## src/rtl/keypad_pkg.sv

```systemverilog
// Shared definitions for the 4x4 keypad scanner: FSM states, keymap and '#' position.
package keypad_pkg;

  typedef enum logic [1:0] {
    SCAN       = 2'd0,
    DB_PRESS   = 2'd1,
    HELD       = 2'd2,
    DB_RELEASE = 2'd3
  } kp_state_e;

  localparam logic [3:0] KEY_STAR  = 4'hE;
  localparam logic [1:0] ENTER_ROW = 2'd3;
  localparam logic [1:0] ENTER_COL = 2'd2;

  // Indexed by {row, col}; the '#' slot is never emitted as a code.
  localparam logic [3:0] KEYMAP [16] = '{
    4'h1, 4'h2, 4'h3, 4'hA,
    4'h4, 4'h5, 4'h6, 4'hB,
    4'h7, 4'h8, 4'h9, 4'hC,
    KEY_STAR, 4'h0, 4'hF, 4'hD
  };

  function automatic logic [1:0] lowest_low(input logic [3:0] rows);
    logic [1:0] idx;
    idx = 2'd3;
    for (int i = 3; i >= 0; i--) begin
      if (!rows[i]) idx = 2'(i);
    end
    return idx;
  endfunction

  function automatic logic [3:0] col_drive(input logic [1:0] col);
    return ~(4'b0001 << col);
  endfunction

endpackage

```

## src/rtl/keypad_sync.sv

```systemverilog
// Two-flop synchronizer for the asynchronous active-low keypad rows; idles high.
module keypad_sync (
  input  logic       clk,
  input  logic       reset,
  input  logic [3:0] raw,
  output logic [3:0] synced
);

  logic [3:0] meta;

  always_ff @(posedge clk or posedge reset) begin
    if (reset) begin
      meta   <= 4'hF;
      synced <= 4'hF;
    end else begin
      meta   <= raw;
      synced <= meta;
    end
  end

endmodule

```

## src/rtl/keypad_scanner.sv

```systemverilog
// 4x4 keypad scanner: column scan, press/release debounce, key_valid/enter pulses.
// Optional auto-repeat of held keys with KEYPAD_AUTOREPEAT_EN.
module keypad_scanner
  import keypad_pkg::*;
#(
  parameter int unsigned SCAN_DIV     = 16,
  parameter int unsigned DEBOUNCE_CNT = 1000,
  parameter int unsigned REPEAT_TICKS = 50000
) (
  input  logic       clk,
  input  logic       reset,
  input  logic [3:0] row_in,
  output logic [3:0] col_out,
  output logic [3:0] key_in,
  output logic       key_valid,
  output logic       enter,
  output logic       key_down
);

  localparam int unsigned DW = $clog2(SCAN_DIV);
  localparam int unsigned CW = $clog2(DEBOUNCE_CNT);
  localparam logic [DW-1:0] DWELL_LAST = DW'(SCAN_DIV - 1);
  localparam logic [CW-1:0] CNT_LAST   = CW'(DEBOUNCE_CNT - 1);

  if (SCAN_DIV < 4 || DEBOUNCE_CNT < 2 || REPEAT_TICKS < 1) begin : g_bad_params
    $error("keypad_scanner: parameter out of range");
  end

  logic [3:0]    rs;
  kp_state_e     state;
  logic [1:0]    col;
  logic [1:0]    row;
  logic [3:0]    pat;
  logic [DW-1:0] dwell;
  logic [CW-1:0] cnt;
  logic [1:0]    col_next;
  logic          at_enter;

`ifdef KEYPAD_AUTOREPEAT_EN
  localparam int unsigned RW = (REPEAT_TICKS > 1) ? $clog2(REPEAT_TICKS) : 1;
  localparam logic [RW-1:0] REP_LAST = RW'(REPEAT_TICKS - 1);
  logic [RW-1:0] rep_cnt;
`endif

  keypad_sync u_sync (
    .clk    (clk),
    .reset  (reset),
    .raw    (row_in),
    .synced (rs)
  );

  assign col_next = col + 2'd1;
  assign at_enter = (row == ENTER_ROW) && (col == ENTER_COL);

  // Scan/debounce FSM; the column stays parked from a latched press until release completes.
  always_ff @(posedge clk or posedge reset) begin
    if (reset) begin
      state     <= SCAN;
      col       <= 2'd0;
      col_out   <= 4'b1110;
      row       <= 2'd0;
      pat       <= 4'hF;
      dwell     <= '0;
      cnt       <= '0;
      key_in    <= 4'h0;
      key_valid <= 1'b0;
      enter     <= 1'b0;
      key_down  <= 1'b0;
`ifdef KEYPAD_AUTOREPEAT_EN
      rep_cnt   <= '0;
`endif
    end else begin
      key_valid <= 1'b0;
      enter     <= 1'b0;
      unique case (state)
        SCAN: begin
          if (dwell == DWELL_LAST) begin
            dwell <= '0;
            if (rs != 4'hF) begin
              state <= DB_PRESS;
              pat   <= rs;
              row   <= lowest_low(rs);
              cnt   <= '0;
            end else begin
              col     <= col_next;
              col_out <= col_drive(col_next);
            end
          end else begin
            dwell <= dwell + DW'(1);
          end
        end
        DB_PRESS: begin
          if (rs == pat) begin
            if (cnt == CNT_LAST) begin
              if (at_enter) begin
                enter <= 1'b1;
              end else begin
                key_valid <= 1'b1;
                key_in    <= KEYMAP[{row, col}];
              end
              key_down <= 1'b1;
              state    <= HELD;
`ifdef KEYPAD_AUTOREPEAT_EN
              rep_cnt  <= '0;
`endif
            end else begin
              cnt <= cnt + CW'(1);
            end
          end else begin
            state   <= SCAN;
            col     <= col_next;
            col_out <= col_drive(col_next);
            dwell   <= '0;
          end
        end
        HELD: begin
          if (rs == 4'hF) begin
            cnt   <= '0;
            state <= DB_RELEASE;
          end
`ifdef KEYPAD_AUTOREPEAT_EN
          else if (rep_cnt == REP_LAST) begin
            rep_cnt <= '0;
            if (!at_enter) key_valid <= 1'b1;
          end else begin
            rep_cnt <= rep_cnt + RW'(1);
          end
`endif
        end
        DB_RELEASE: begin
          if (rs == 4'hF) begin
            if (cnt == CNT_LAST) begin
              key_down <= 1'b0;
              state    <= SCAN;
              col      <= col_next;
              col_out  <= col_drive(col_next);
              dwell    <= '0;
            end else begin
              cnt <= cnt + CW'(1);
            end
          end else begin
            state <= HELD;
            cnt   <= '0;
`ifdef KEYPAD_AUTOREPEAT_EN
            rep_cnt <= '0;
`endif
          end
        end
        default: state <= SCAN;
      endcase
    end
  end

endmodule

```

## config.mk

```make
export PLATFORM = asap7
export DESIGN_NAME = keypad_scanner
export DESIGN_NICKNAME = d
export VERILOG_FILES = /design/src/rtl/keypad_pkg.sv /design/src/rtl/keypad_sync.sv /design/src/rtl/keypad_scanner.sv
export SDC_FILE = /design/constraint.sdc
export NUM_CORES = 1
export LEC_CHECK = 0
export BUFFER_PORTS_ARGS = -buffer_cell BUFx2_ASAP7_75t_R
export CAP_MARGIN = 20
export CORE_MARGIN = 0.75
export CORE_UTILIZATION = 60
export CORNER = TC
export CTS_BUF_LIST = BUFx16f_ASAP7_75t_R
export DETAILED_ROUTE_END_ITERATION = 12
export GPL_TIMING_DRIVEN = 1
export MAX_ROUTING_LAYER = M5
export PLACE_DENSITY = 0.93
export SLEW_MARGIN = 20
export SYNTH_ARGS = -nofsm -noshare
export SYNTH_HDL_FRONTEND = slang
export SYNTH_HIERARCHICAL = 1
export SYNTH_MINIMUM_KEEP_SIZE = 0
export SYNTH_SLANG_ARGS = --single-unit
```

## constraint.sdc

```tcl
# times in ps, capacitances in fF
create_clock -name clk -period 337 [get_ports clk]
set_clock_uncertainty 5 [all_clocks]
set_input_delay 50.55 -clock clk [delete_from_list [all_inputs] [get_ports clk]]
set_output_delay 50.55 -clock clk [all_outputs]
set_load 1 [all_outputs]
```

## asap7_excerpts/config.mk

```make
# Excerpt of asap7/config.mk
# The design's config.mk overrides what is set with ?=.
export DONT_USE_CELLS          = *x1p*_ASAP7* *xp*_ASAP7*
export DONT_USE_CELLS          += SDF* ICG*
export IO_PLACER_H             ?= M4
export IO_PLACER_V             ?= M5
export PLACE_DENSITY ?= 0.60
export MIN_ROUTING_LAYER       ?= M2
export MIN_CLK_ROUTING_LAYER   ?= M4
export MAX_ROUTING_LAYER       ?= M7
```

## asap7_excerpts/tech.lef

```lef
# Excerpt of asap7/lef/asap7_tech_1x_201209.lef
LAYER M2
  TYPE ROUTING ;
  DIRECTION HORIZONTAL ;
  WIDTH 0.018 ;
  PITCH 0.045 0.036 ;
END M2
LAYER M3
  TYPE ROUTING ;
  DIRECTION VERTICAL ;
  PITCH 0.036 ;
  WIDTH 0.018 ;
END M3
LAYER M4
  TYPE ROUTING ;
  DIRECTION HORIZONTAL ;
  PITCH 0.048 ;
  WIDTH 0.024 ;
END M4
LAYER M5
  TYPE ROUTING ;
  DIRECTION VERTICAL ;
  PITCH 0.048 ;
  WIDTH 0.024 ;
END M5
LAYER M6
  TYPE ROUTING ;
  DIRECTION HORIZONTAL ;
  PITCH 0.064 ;
  WIDTH 0.032 ;
END M6
LAYER M7
  TYPE ROUTING ;
  DIRECTION VERTICAL ;
  PITCH 0.064 ;
  WIDTH 0.032 ;
  TYPE ROUTING ;
  DIRECTION VERTICAL ;
END M7
# Excerpt of asap7/lef/asap7sc7p5t_28_R_1x_220121a.lef
SITE asap7sc7p5t
  CLASS CORE ;
  SIZE 0.054 BY 0.270 ;
END asap7sc7p5t
```

## asap7_excerpts/setRC.tcl

```tcl
# Excerpt of asap7/setRC.tcl
# Resistance in kohm and capacitance in fF, per um of wire. Final timing uses extracted values instead.
set_layer_rc -layer M2 -resistance 4.62311E-02 -capacitance 1.84542E-01
set_layer_rc -layer M3 -resistance 3.63251E-02 -capacitance 1.53955E-01
set_layer_rc -layer M4 -resistance 2.03083E-02 -capacitance 1.89434E-01
set_layer_rc -layer M5 -resistance 1.93005E-02 -capacitance 1.71593E-01
set_layer_rc -layer M6 -resistance 1.18619E-02 -capacitance 1.76146E-01
set_layer_rc -layer M7 -resistance 1.25311E-02 -capacitance 1.47030E-01
set_wire_rc -signal -resistance 3.23151E-02 -capacitance 1.73323E-01
set_wire_rc -clock -resistance 5.13971E-02 -capacitance 1.44549E-01
```

## asap7_excerpts/cells.lib

```liberty
/* An excerpt, not the whole library; the values are those that the flow read. Cells: for some kinds
   of gate, the type with the most instances after synthesis of run 1. Some cells of the worst setup
   path after synthesis of run 1 are included. Delay tables are given for some arcs of that path,
   cut to the rows and columns near its slews and loads. Of an arc's conditions, only those that set
   its delay on the path are kept. Further tables are examples, with their first few index points
   only. Units and nominal conditions, the same in each file, are given once. Other cells,
   attributes and tables are omitted. */
/* asap7/lib/NLDM/asap7sc7p5t_AO_RVT_TT_nldm_211120.lib.gz */
library (asap7sc7p5t_AO_RVT_TT_nldm_211120) {
  delay_model : table_lookup;
  capacitive_load_unit (1,ff);
  leakage_power_unit : "1pW";
  time_unit : "1ps";
  voltage_unit : "1V";
  nom_temperature : 25;
  nom_voltage : 0.7;
  operating_conditions (PVT_0P7V_25C) {
    process : 1;
    temperature : 25;
    voltage : 0.7;
  }
  cell (AO21x1_ASAP7_75t_R) {
    area : 0.08748;
    leakage_power () {
      value : 121.333;
    }
    pin (Y) {
      direction : output;
      function : "(A1 * A2) + (B)";
    }
    pin (A1) {
      direction : input;
      capacitance : 0.556025;
    }
    pin (A2) {
      direction : input;
      capacitance : 0.57002;
    }
    pin (B) {
      direction : input;
      capacitance : 0.570737;
    }
  }
}
/* asap7/lib/NLDM/asap7sc7p5t_INVBUF_RVT_TT_nldm_220122.lib.gz */
library (asap7sc7p5t_INVBUF_RVT_TT_nldm_211120) {
  cell (INVx1_ASAP7_75t_R) {
    area : 0.04374;
    leakage_power () {
      value : 51.1588;
    }
    pin (Y) {
      direction : output;
      function : "!A";
    }
    pin (A) {
      direction : input;
      capacitance : 0.619928;
    }
  }
}
/* asap7/lib/NLDM/asap7sc7p5t_SEQ_RVT_TT_nldm_220123.lib */
library (asap7sc7p5t_SEQ_RVT_TT_nldm_220123) {
  lu_table_template (delay_template_7x7) {
    variable_1 : input_net_transition;
    variable_2 : total_output_net_capacitance;
  }
  power_lut_template (passive_power_template_7x1) {
    variable_1 : input_transition_time;
  }
  cell (DFFASRHQNx1_ASAP7_75t_R) {
    area : 0.37908;
    leakage_power () {
      value : 288.555;
    }
    pin (QN) {
      direction : output;
      function : "IQN";
      timing () {
        related_pin : "CLK";
        timing_sense : non_unate;
        timing_type : rising_edge;
        cell_fall (delay_template_7x7) {
          index_1 ("5, 10, 20");
          index_2 ("2.88, 5.76, 11.52");
          values ( \
            "67.2161, 80.6453, 102.26", \
            "68.9454, 82.3745, 103.994", \
            "72.3062, 85.7377, 107.359" \
          );
        }
      }
    }
    pin (CLK) {
      direction : input;
      capacitance : 0.462899;
      internal_power () {
        when : "(!D * !RESETN * !SETN * !QN)";
        rise_power (passive_power_template_7x1) {
          index_1 ("5, 10, 20");
          values ( \
            "0.267014, 0.264108, 0.259228" \
          );
        }
      }
    }
    pin (D) {
      direction : input;
      capacitance : 0.561679;
    }
    pin (RESETN) {
      direction : input;
      capacitance : 0.73979;
    }
    pin (SETN) {
      direction : input;
      capacitance : 1.07945;
    }
    ff (IQN,IQNN) {
      clear : "!SETN";
      clocked_on : "CLK";
      next_state : "!D";
      preset : "!RESETN";
    }
  }
}
/* asap7/lib/NLDM/asap7sc7p5t_SIMPLE_RVT_TT_nldm_211120.lib.gz */
library (asap7sc7p5t_SIMPLE_RVT_TT_nldm_211120) {
  lu_table_template (delay_template_7x7_x1) {
    variable_1 : input_net_transition;
    variable_2 : total_output_net_capacitance;
  }
  power_lut_template (power_template_7x7_x1) {
    variable_1 : input_transition_time;
    variable_2 : total_output_net_capacitance;
  }
  cell (AND2x2_ASAP7_75t_R) {
    area : 0.08748;
    pin (Y) {
      direction : output;
      function : "(A * B)";
      timing () {
        related_pin : "B";
        timing_sense : positive_unate;
        timing_type : combinational;
        cell_rise (delay_template_7x7_x1) {
          index_1 ("20, 40");
          index_2 ("1.44, 2.88");
          values ( \
            "24.0901, 27.6689", \
            "29.1856, 32.8519" \
          );
        }
      }
    }
    pin (A) {
      direction : input;
      capacitance : 0.483326;
    }
    pin (B) {
      direction : input;
      capacitance : 0.526322;
    }
  }
  cell (AND3x1_ASAP7_75t_R) {
    area : 0.08748;
    leakage_power () {
      value : 100.76;
    }
    pin (Y) {
      direction : output;
      function : "(A * B * C)";
    }
    pin (A) {
      direction : input;
      capacitance : 0.589755;
    }
    pin (B) {
      direction : input;
      capacitance : 0.553015;
    }
    pin (C) {
      direction : input;
      capacitance : 0.55229;
    }
  }
  cell (NAND2x1_ASAP7_75t_R) {
    area : 0.08748;
    leakage_power () {
      value : 91.2355;
    }
    pin (Y) {
      direction : output;
      function : "(!A) + (!B)";
      timing () {
        related_pin : "A";
        timing_sense : negative_unate;
        timing_type : combinational;
        cell_rise (delay_template_7x7_x1) {
          index_1 ("10, 20");
          index_2 ("0.72, 1.44, 2.88");
          values ( \
            "12.0925, 15.154, 20.9162", \
            "15.7507, 18.7545, 24.5881" \
          );
        }
      }
      internal_power () {
        related_pin : "B";
        rise_power (power_template_7x7_x1) {
          index_1 ("5, 10, 20");
          index_2 ("0.72, 1.44");
          values ( \
            "0.193895, 0.201608", \
            "0.186267, 0.19231", \
            "0.178721, 0.183319" \
          );
        }
      }
    }
    pin (A) {
      direction : input;
      capacitance : 0.990183;
    }
    pin (B) {
      direction : input;
      capacitance : 0.990331;
    }
  }
  cell (OR4x1_ASAP7_75t_R) {
    area : 0.10206;
    pin (Y) {
      direction : output;
      function : "(A) + (B) + (C) + (D)";
      timing () {
        related_pin : "B";
        timing_sense : positive_unate;
        timing_type : combinational;
        cell_fall (delay_template_7x7_x1) {
          index_1 ("20, 40, 80");
          index_2 ("0.72, 1.44, 2.88");
          values ( \
            "37.5363, 41.6042, 48.1986", \
            "42.1769, 46.2311, 52.866", \
            "49.3899, 53.6617, 60.4896" \
          );
        }
      }
    }
    pin (A) {
      direction : input;
      capacitance : 0.596175;
    }
    pin (B) {
      direction : input;
      capacitance : 0.551855;
    }
    pin (C) {
      direction : input;
      capacitance : 0.547777;
    }
    pin (D) {
      direction : input;
      capacitance : 0.567232;
    }
  }
  cell (XNOR2x2_ASAP7_75t_R) {
    area : 0.16038;
    pin (Y) {
      direction : output;
      function : "(A * B) + (!A * !B)";
      timing () {
        related_pin : "B";
        timing_sense : negative_unate;
        timing_type : combinational;
        when : "!A";
        cell_fall (delay_template_7x7_x1) {
          index_1 ("10, 20");
          index_2 ("1.44, 2.88");
          values ( \
            "35.6131, 39.2336", \
            "38.2382, 41.883" \
          );
        }
      }
    }
    pin (A) {
      direction : input;
      capacitance : 0.972655;
    }
    pin (B) {
      direction : input;
      capacitance : 0.940348;
    }
  }
}
```

* Cells and area after synthesis of run 1, for the excerpt's cell types *
cells by type
  cell type                      number  area (um2)
  DFFASRHQNx1                    43      16.300
  INVx1                          30      1.312
  NAND2x1                        21      1.837
  AO21x1                         19      1.662
  AND3x1                         13      1.137
  XNOR2x2                        8       1.283
  AND2x2                         7       0.612
  OR4x1                          5       0.510
  types not in the excerpt (20)  84      8.398
  total                          230     33.053

* Slew, load and delay along the worst setup path after synthesis of run 1 *
OpenSTA, ideal clock, no wires.

launch
  path type = register -> register
  clock arrival at the launching flip-flop = 0.0 ps

arc by arc
  cell type    pins       edge in and out  slew at the input (ps)  fanout  load capacitance (fF)  arc delay (ps)
  DFFASRHQNx1  CLK -> QN  rise -> fall     0.0                     4       3.41                   68.0
  OR4x1        B -> Y     fall -> fall     41.5                    2       1.06                   44.4
  OR5x1        E -> Y     fall -> fall     16.8                    1       1.20                   50.8
  BUFx6f       A -> Y     fall -> fall     19.9                    10      7.02                   24.2
  NAND2x1      A -> Y     fall -> rise     12.8                    3       2.78                   21.5
  AND3x2       C -> Y     rise -> rise     31.4                    5       3.12                   37.9
  AND2x2       B -> Y     rise -> rise     22.4                    2       1.92                   25.9
  XNOR2x2      B -> Y     rise -> fall     14.3                    1       0.56                   34.5

end of the path
  arrival time = 307.2 ps
  required time = 323.4 ps
  path slack = 16.2 ps

==> results.ini, run 1 <==
[outcome]
status = complete, no violations

[floorplan]
dieArea_um2 = 79.60
num_rows = 27
io_pins = 17
dieWidth_um = 8.922
core_area_um2 = 53.93
start_util_pct = 61.29
die_h_um = 8.922

[synth]
yosysSeqAreaShare_pct = 49.32
yosys_warnings = 33
syn_area_um2 = 33.05
syn-instance-count = 230
ys_types = 28
ys_seq_elements = 43
syn_avg_cell_area_um2 = 0.1437

[cts]
cts.sinks = 43
postCtsSetupBuffers = 0
insertion_delay_ps = 41
cts_root_buf = BUFx16f
cts_hold_buf = 0
ctsLongestPathBuffers = 2
cts_resized = 0
cts_buffers = 5
htree_levels = 2
cts_tree = done
clkSlewWorstSetupHoldPaths_ps = 11

[sta]
finalSetupViolCount = 0
drv_slew = 0
finalSetupTns_ps = 0
min_period_over_period_pct = 97.93
slew_headroom_pct = 51.59
fmax_mhz = 3030
tightest_slew_ps = 154.9
period_minus_slack_ps = 330.0
rsz0062_at_grt = false
hold_viol_final = 0
fin_ws_ps = 6.967

[pwr]
p_total_uw = 567.5
power.density_nw_per_um2 = 14090
p_leak_nw = 29.86
ir_drop_mv = 4.003

[setup_path]
cp_data_arrival_time_ps = 345
crit_fanout = 8
critPathBufInv = 2
slowest_delay_ps = 64
worstPathRequired_ps = 352
crit_path_top_delay_cell = DFFASRHQNx1
cp_top_family = simple AND/OR/NAND/NOR gates
crit_path_end_kind = flop
critical_path_class = flop to flop
critPathLaunchType = flop
path_cells = INVx3 > XNOR2x2 > OR4x1 > NAND3x1 > NAND2x1 > BUFx6f > OR3x1 > AOI21x1

[finish]
drive_above_1_share_pct = 26.97
fin_area_um2 = 40.28
layout.nets = 309
fillerInstances = 243
diodes = 0
layout_common_cells = DFFASRHQNx1, TIEHIx1, INVx1
syn2layout_area_growth_pct = 21.88

[place]
gp_congestion = 0.6077
port_buffers = 16
post-place-ws_ps = 9.211
placed_cell_area_um2 = 38.48
dp_hpwl_um = 388.3

[routing]
vias = 2226
remaining_drc_errors = 0
drt_iter0_drc = 51
first_pass_iters = 4
wl_per_cell_um = 1.492
viasPerCell = 6.218
wirelength_um = 534
drtAntennaViolNets = 0

[global_routing]
grt_pass1_vias = 2067
overflow = 0
grt_pass1_wl_um = 917
grt_max_degree = 16
grtUsageTotal_pct = 11.87

[min_path]
hold_path.class = primary input to flop

[flow_run]
max-cap-violations = 0

[cell usage after synthesis (all sizes together)]
library cell	count	area share, %
AND2	7	1.9
AND3	14	3.7
AND4	4	1.2
AND5	1	0.35
AO21	19	5.0
AO22	2	0.79
AO221	2	0.88
AO32	1	0.35
AOI21	10	3.5
AOI22	1	0.44
BUF	9	2.2
DFFASRHQN	43	49
INV	40	6.2
NAND2	21	5.6
NAND3	2	0.97
NOR2	4	1.1
OA21	12	3.7
OA211	2	0.71
OAI21	7	2.5
OR3	12	3.2
OR4	5	1.5
OR5	2	0.71
TIEHI	2	0.26
XNOR2	8	3.9
[flip-flops by register name (all words and copies together), names as in the netlist]
name and cells:
cnt 10, col_out 4, dwell 4, key_in 4, pat 4, u_sync/meta 4, u_sync/synced 4, col 2
row 2, state 2, enter 1, key_down 1, key_valid 1
[routing by layer]
metal  up-vias  track usage [%]  wire length, µm  part of all wire [%]
M7           -                -                0                     0
M6           0                -                0                     0
M5           0            1.707                6                   1.1
M4           8            2.943               49                   9.2
M3         132            20.04              293                    55
M2        1223            19.53              184                    34
M1         863                -                -                     -
[worst paths after layout]
path | startpoint | to | slack [ps] | cells past startpoint
max in group asynchronous | reset | cnt[7]$_DFFE_PP0P_ | 189 | 3
setup reg to reg | u_sync/synced[1]$_DFF_PP1_ | cnt[5]$_DFFE_PP0P_ | 7 | 8
min in group asynchronous | reset | u_sync/meta[1]$_DFF_PP1_ | 13 | 2
hold / removal | row_in[0] | u_sync/meta[0]$_DFF_PP1_ | 6 | 1
hold reg to reg | u_sync/meta[0]$_DFF_PP1_ | u_sync/synced[0]$_DFF_PP1_ | 47 | 1
setup / recovery | u_sync/synced[1]$_DFF_PP1_ | cnt[5]$_DFFE_PP0P_ | 7 | 8
[stage by stage]
stage	util [%]	cells	hold slack, ps
finish	74.70	358	6.122
detailed placement	71.34	350	47.35
CTS	74.70	358	7.010
global placement	71.34	350	46.51
global route	74.70	358	5.638
floorplan	-	271	34.54
[area by class of cell]
| type | instances | area (µm²) | share of cell area (%) |
|---|---|---|---|
| Clock buffer | 5 | 1.604 | 3.981 |
| Clock inverter | 3 | 0.2041 | 0.5067 |
| Inverter | 40 | 2.041 | 5.067 |
| Multi-Input combinational cell | 136 | 13.88 | 34.46 |
| Sequential cell | 43 | 16.30 | 40.46 |
| Tap cell | 54 | 1.575 | 3.909 |
| Tie cell | 43 | 1.881 | 4.669 |
| Timing Repair Buffer | 34 | 2.799 | 6.949 |
[power breakdown]
group,leakage [nW],total [mW],switching [mW],internal [mW]
Combinational,20.0,0.202,0.0975,0.104
Sequential,7.08,0.201,0.0335,0.167
Clock,2.76,0.165,0.0595,0.105
[cells by family after synthesis]
logic type | after synthesis | share of synthesized area [%]
buffers and inverters | 49 | 8.425
and+or+nand+nor | 72 | 20.20
other | 2 | 0.2647
xor gates and xnor gates | 8 | 3.882
AOI/OAI and AO/OA | 56 | 17.91
DFF | 43 | 49.32
No activity file was read; power rests on OpenSTA's default activity.
==> run 2: changes to the inputs <==
Settings changed: BUFFER_PORTS_ARGS -buffer_cell BUFx2_ASAP7_75t_R to not set, DONT_BUFFER_PORTS set to 1, PLACE_DENSITY 0.93 to 0.9.
==> run 2 against run 1 <==
Net effect:
- die area unchanged
- highest routed layer unchanged
- combinational power is 6% lower
- critical path type unchanged
- non-clock buffer count shrank 13
- worst hold slack gained 0.34 ps
- critical endpoint is now cnt[3]$_DFFE_PP0P_
==> results.ini, run 2 (synthesized netlist as in run 1, its figures left out) <==
[outcome]
status = complete, no violations

[flow_run]
max-cap-violations = 0

[sta]
finalSetupTns_ps = 0
fin_ws_ps = 13.54
holdWs_ps = 6.466
drv_slew = 0
min_period_over_period_pct = 95.98
period_minus_slack_ps = 323.5
rsz0062_at_grt = false
finalSetupViolCount = 0
tightest_slew_ps = 176.7
hold_viol_final = 0
fmax_mhz = 3092
slew_headroom_pct = 44.79

[setup_path]
critPathBufInv = 1
ff2ff_path_depth = 7
crit_top_cell = NAND2x1
path_cells = OR4x1 > OR3x1 > NAND2x1 > NAND2x1 > BUFx6f > AO21x1 > AO32x1
critical_path_class = flop to flop
crit_fanout = 7
r2r_end = cnt[3]$_DFFE_PP0P_
cp_top_family = simple AND/OR/NAND/NOR gates
crit_path_top_delay_cell = DFFASRHQNx1
timing.rr.start = dwell[1]$_DFFE_PP0P_
crit_path_end_kind = flop
r2r_setup_slack_ps = 14
cp_data_arrival_time_ps = 351
worstPathRequired_ps = 365
critPathLaunchType = flop
slowest_delay_ps = 72

[pwr]
p_leak_nw = 28.33
intPower_uw = 370.0
p_comb_share_pct = 34.4
clkPwrFrac_pct = 29.1
ir_drop_mv = 3.453
seqPwrFrac_pct = 36.6
power.density_nw_per_um2 = 14120
swShare_pct = 33.26
switching_power_uw = 184.4

[routing]
first_pass_iters = 3
wirelength_um = 500
vias = 2149
wl_per_cell_um = 1.449
drt_iter0_drc = 37
drtAntennaViolNets = 0
viasPerCell = 6.229
remaining_drc_errors = 0

[finish]
syn2layout_area_growth_pct = 18.75
layout_common_cells = DFFASRHQNx1, TIEHIx1, INVx1
drive_above_1_share_pct = 23.02
diodes = 0
largest_reg_flops = 10
multi_input_area_um2 = 13.88
layout.nets = 296
regArea_um2 = 16.30
regMostFlops = cnt
fillerInstances = 247

[global_routing]
grtUsageTotal_pct = 11.17
grt_pass1_vias = 2029
grt_max_degree = 19
grt_pass1_wl_um = 873
overflow = 0

[cts]
ctsLongestPathBuffers = 2
clkSlewWorstSetupHoldPaths_ps = 12
cts_tree = done
cts_resized = 0
cts_buffers = 5
htree_levels = 2
insertion_delay_ps = 41
postCtsSetupBuffers = 0
cts.sinks = 43
cts_root_buf = BUFx16f

[floorplan]
die_h_um = 8.922
dieArea_um2 = 79.60
io_pins = 17
start_util_pct = 61.29
dieWidth_um = 8.922
core_area_um2 = 53.93
num_rows = 27

[place]
dp_hpwl_um = 372.3
port_buffers = 0
gp_congestion = 0.5822
post-place-ws_ps = 21.01

[min_path]
hold_end = u_sync/meta[2]$_DFF_PP1_
whs_path_depth = 1
hold_path.class = primary input to flop
hp-start = row_in[2]

## run 2: cell types whose count changed in the layout (fill, tap and decap cells not counted), sizes merged
cell / change
BUF: -13
## run 2: power groups by stage
stage / combinational (mW) / sequential [mW] / clock [mW]
after CTS: 0.190 / 0.203 / 0.163
after global routing: 0.201 / 0.206 / 0.168
after global placement: 0.184 / 0.204 / 0
final: 0.190 / 0.203 / 0.161
after floorplan: 0.166 / 0.200 / 0
after detailed placement: 0.188 / 0.205 / 0
## run 2: worst max-delay path by stage
stage | end | start | cells past startpoint | slack [ps]
global placement | cnt[8]$_DFFE_PP0P_ | dwell[1]$_DFFE_PP0P_ | 6 | 22
finish | cnt[3]$_DFFE_PP0P_ | dwell[1]$_DFFE_PP0P_ | 7 | 14
global route | col[1]$_DFFE_PP0P_ | u_sync/synced[0]$_DFF_PP1_ | 7 | 7
CTS | cnt[3]$_DFFE_PP0P_ | dwell[1]$_DFFE_PP0P_ | 7 | 18
floorplan | col[1]$_DFFE_PP0P_ | cnt[6]$_DFFE_PP0P_ | 7 | 16
detailed placement | col[1]$_DFFE_PP0P_ | u_sync/synced[0]$_DFF_PP1_ | 7 | 21
## run 2: worst register-to-register path, delay by kind of cell (launching register included)
kind	cells	stage delay (ps)
AO/OA/AOI/OAI	2	50
flip-flops	1	72
buffers and inverters	1	32
AND/OR/NAND/NOR	4	157
## run 2: timing repair
item	in CTS	in global routing
hold buffers	5	0
endpoints found under the setup margin	0	0
endpoints found under the hold margin	12	0
## run 2: final cells by class
type / instances / share of cell area (%)
Sequential cell: 43 / 41.53
Multi-Input combinational cell: 136 / 35.36
Inverter: 40 / 5.201
Tie cell: 43 / 4.792
Timing Repair Buffer: 21 / 4.643
Clock buffer: 5 / 4.086
Tap cell: 54 / 4.012
Clock inverter: 3 / 0.3715
## run 2: metal layers
| layer | vias up | wire length (µm) | part of all wire (%) | global-route usage [%] |
|---|---|---|---|---|
| M1 | 837 | - | - | - |
| M2 | 1173 | 181 | 36 | 19.36 |
| M3 | 132 | 263 | 53 | 17.68 |
| M4 | 7 | 48 | 9.6 | 2.943 |
| M5 | 0 | 6 | 1.2 | 1.982 |
| M6 | 0 | 0 | 0 | - |
| M7 | - | 0 | 0 | - |
## run 2: through the flow
step / util (%) / cells / power (mW) / cell area (µm²)
floorplan: - / 271 / 0.3660 / 34.85
global placement: 68.86 / 332 / 0.3878 / 37.14
detailed placement: 68.86 / 332 / 0.3926 / 37.14
CTS: 72.78 / 345 / 0.5550 / 39.25
global route: 72.78 / 345 / 0.5746 / 39.25
finish: 72.78 / 345 / 0.5544 / 39.25
==> run 3: changes to the inputs <==
Settings changed: SYNTH_HIERARCHICAL 1 to not set, SYNTH_MINIMUM_KEEP_SIZE 0 to not set.
==> run 3 against run 2 <==
Net effect:
- maximum frequency rose by 3.2%
- synthesized cell count fell by 0.43%
- non-clock buffer count fell by 6
- cell area fell by 0.74%
- routed wire length rose by 3.6%
- global-route usage rose by 0.21 points
- clock-buffer cell count did not move
- sequential share of layout area rose by 0.31 points
- sequential power barely moved
- power rose by 1.8%
- clock power rose by 2%
==> results.ini, run 3 <==
[sta]
hold_viol_final = 0
fin_ws_ps = 23.48
fmax_mhz = 3190
rsz0062_at_grt = false
slew_headroom_pct = 51.73
finalSetupViolCount = 0
finalSetupTns_ps = 0
tightest_slew_ps = 154.5
drv_slew = 0
period_minus_slack_ps = 313.5
min_period_over_period_pct = 93.03

[cts]
cts_hold_buf = 4
cts_buffers = 5
cts.sinks = 43
htree_levels = 2
cts_root_buf = BUFx16f
cts_tree = done
postCtsSetupBuffers = 0
cts_resized = 0
insertion_delay_ps = 40
ctsLongestPathBuffers = 2
clkSlewWorstSetupHoldPaths_ps = 11

[synth]
synth.most_common_cell = DFFASRHQNx1
synth.area.top_cells = DFFASRHQNx1, AO21x1, INVx1, OA21x2, AO31x2
syn_avg_cell_area_um2 = 0.1466
ys.flop_type = DFFASRHQNx1
syn_area_um2 = 33.56
yosysTopAreaCell = DFFASRHQNx1
syn-instance-count = 229
ys_types = 35
synth_top_area_share_pct = 48.57
ys_seq_elements = 43
yosys_warnings = 1
ys_top_cells_by_count = DFFASRHQNx1, INVx1, AO21x1, OA21x2
yosysSeqAreaShare_pct = 48.57
async_reset_ff_share_pct = 100.0

[floorplan]
start_util_pct = 61.78
num_rows = 27
dieArea_um2 = 80.62
core_area_um2 = 54.33
die_h_um = 8.979
io_pins = 17
dieWidth_um = 8.979

[routing]
highest-signal-layer = M5
wl_m2_um = 186
wl_per_cell_um = 1.537
wirelength_um = 518
viasPerCell = 6.510
remaining_drc_errors = 0
vias = 2194
wl_m3_um = 271
route.m4.wl_um = 50
first_pass_iters = 4
drt_iter0_drc = 23
drtAntennaViolNets = 0

[pwr]
ir_drop_mv = 3.889
intPower_uw = 369.2
p_leak_nw = 27.27
clkPwrFrac_pct = 29.2
p_comb_share_pct = 35.4
seqPwrFrac_pct = 35.4
switching_power_uw = 195.1
power.density_nw_per_um2 = 14490
swShare_pct = 34.57
p_total_uw = 564.4

[finish]
diodes = 0
regMostFlops = cnt
syn2layout_area_growth_pct = 16.07
largest_reg_flops = 10
layout.nets = 288
fillerInstances = 235
drive_above_1_share_pct = 23.67
layout_common_cells = DFFASRHQNx1, TIEHIx1, INVx1

[global_routing]
grt_pass1_wl_um = 898
grtUsageTotal_pct = 11.38
grt_pass1_vias = 2027
grt_max_degree = 33
overflow = 0

[min_path]
hp-start = row_in[3]
whs_path_depth = 1
hold_end = u_sync.meta[3]$_DFF_PP1_
hold_path.class = primary input to flop

[setup_path]
path_cells = OR4x1 > XNOR2x1 > AOI221x1 > BUFx3 > AND5x1 > AO21x1
slowest_delay_ps = 75
critical_path_class = flop to flop
critPathLaunchType = flop
ff2ff_path_depth = 6
crit_fanout = 11
r2r_setup_slack_ps = 23
crit_path_end_kind = flop
cp_data_arrival_time_ps = 330
critPathBufInv = 1
crit_path_top_delay_cell = DFFASRHQNx1
timing.rr.start = u_sync.synced[0]$_DFF_PP1_
cp_top_family = simple AND/OR/NAND/NOR gates
worstPathRequired_ps = 354
r2r_end = cnt[4]$_DFFE_PP0P_

[place]
post-place-ws_ps = 26.23
dp_hpwl_um = 379.7
gp_congestion = 0.6522
port_buffers = 0

[outcome]
status = complete, no violations

[flow_run]
max-cap-violations = 0

[run 3: final cells by class]
| type | count | area (µm²) | area share [%] |
|---|---|---|---|
| Multi-Input combinational cell | 131 | 14.22 | 36.49 |
| Clock buffer | 5 | 1.604 | 4.117 |
| Timing Repair Buffer | 15 | 1.254 | 3.219 |
| Inverter | 43 | 1.925 | 4.940 |
| Clock inverter | 3 | 0.2041 | 0.5240 |
| Tap cell | 54 | 1.575 | 4.042 |
| Tie cell | 43 | 1.881 | 4.828 |
| Sequential cell | 43 | 16.30 | 41.84 |
[run 3: worst register-to-register path, delay by kind of cell (launching register included)]
family	cells	stage delay, ps
compound gates	2	37
xor+xnor	1	36
buf+inv	1	35
flops	1	75
simple gates	2	107
[run 3: logic make-up after synthesis]
logic type | Yosys count | synth area share, %
AO/OA/AOI/OAI | 63 | 21.42
XOR/XNOR | 8 | 3.910
buffers and inverters | 54 | 8.949
flip-flops | 43 | 48.57
other | 1 | 0.1303
AND/OR/NAND/NOR | 60 | 17.03
[run 3: power by group through the flow]
stage	Combinational [mW]	Clock [mW]	Sequential [mW]
finish	0.200	0.165	0.200
global route	0.210	0.170	0.203
CTS	0.199	0.166	0.200
detailed placement	0.196	0	0.202
global placement	0.193	0	0.201
floorplan	0.191	0	0.194
[run 3: worst max path at each step]
stage	from	to	slack, ps	cells past startpoint
2_1_floorplan	cnt[5]$_DFFE_PP0P_	key_in[2]$_DFFE_PP0P_	10	6
3_3_place_gp	cnt[7]$_DFFE_PP0P_	key_in[2]$_DFFE_PP0P_	32	5
3_5_place_dp	cnt[7]$_DFFE_PP0P_	key_in[2]$_DFFE_PP0P_	26	5
4_1_cts	u_sync.synced[0]$_DFF_PP1_	cnt[4]$_DFFE_PP0P_	25	6
5_1_grt	u_sync.synced[1]$_DFF_PP1_	cnt[4]$_DFFE_PP0P_	17	6
6_report	u_sync.synced[0]$_DFF_PP1_	cnt[4]$_DFFE_PP0P_	23	6
[run 3: metal layers]
layer  global-route usage [%]  vias to the layer above
M1                          -                      835
M2                      20.26                     1204
M3                      17.95                      142
M4                      2.205                       13
M5                      2.258                        0
M6                          -                        0
M7                          -                        -
[run 3: through the flow]
stage          util [%]  cell area [µm²]  cells  hold slack, ps
6_report          71.71            38.96    337           6.848
5_1_grt           71.71            38.96    337           6.421
4_1_cts           71.71            38.96    337           6.500
3_5_place_dp      67.85            36.86    325           35.21
3_3_place_gp      67.85            36.86    325           35.21
2_1_floorplan         -            35.40    271           35.17
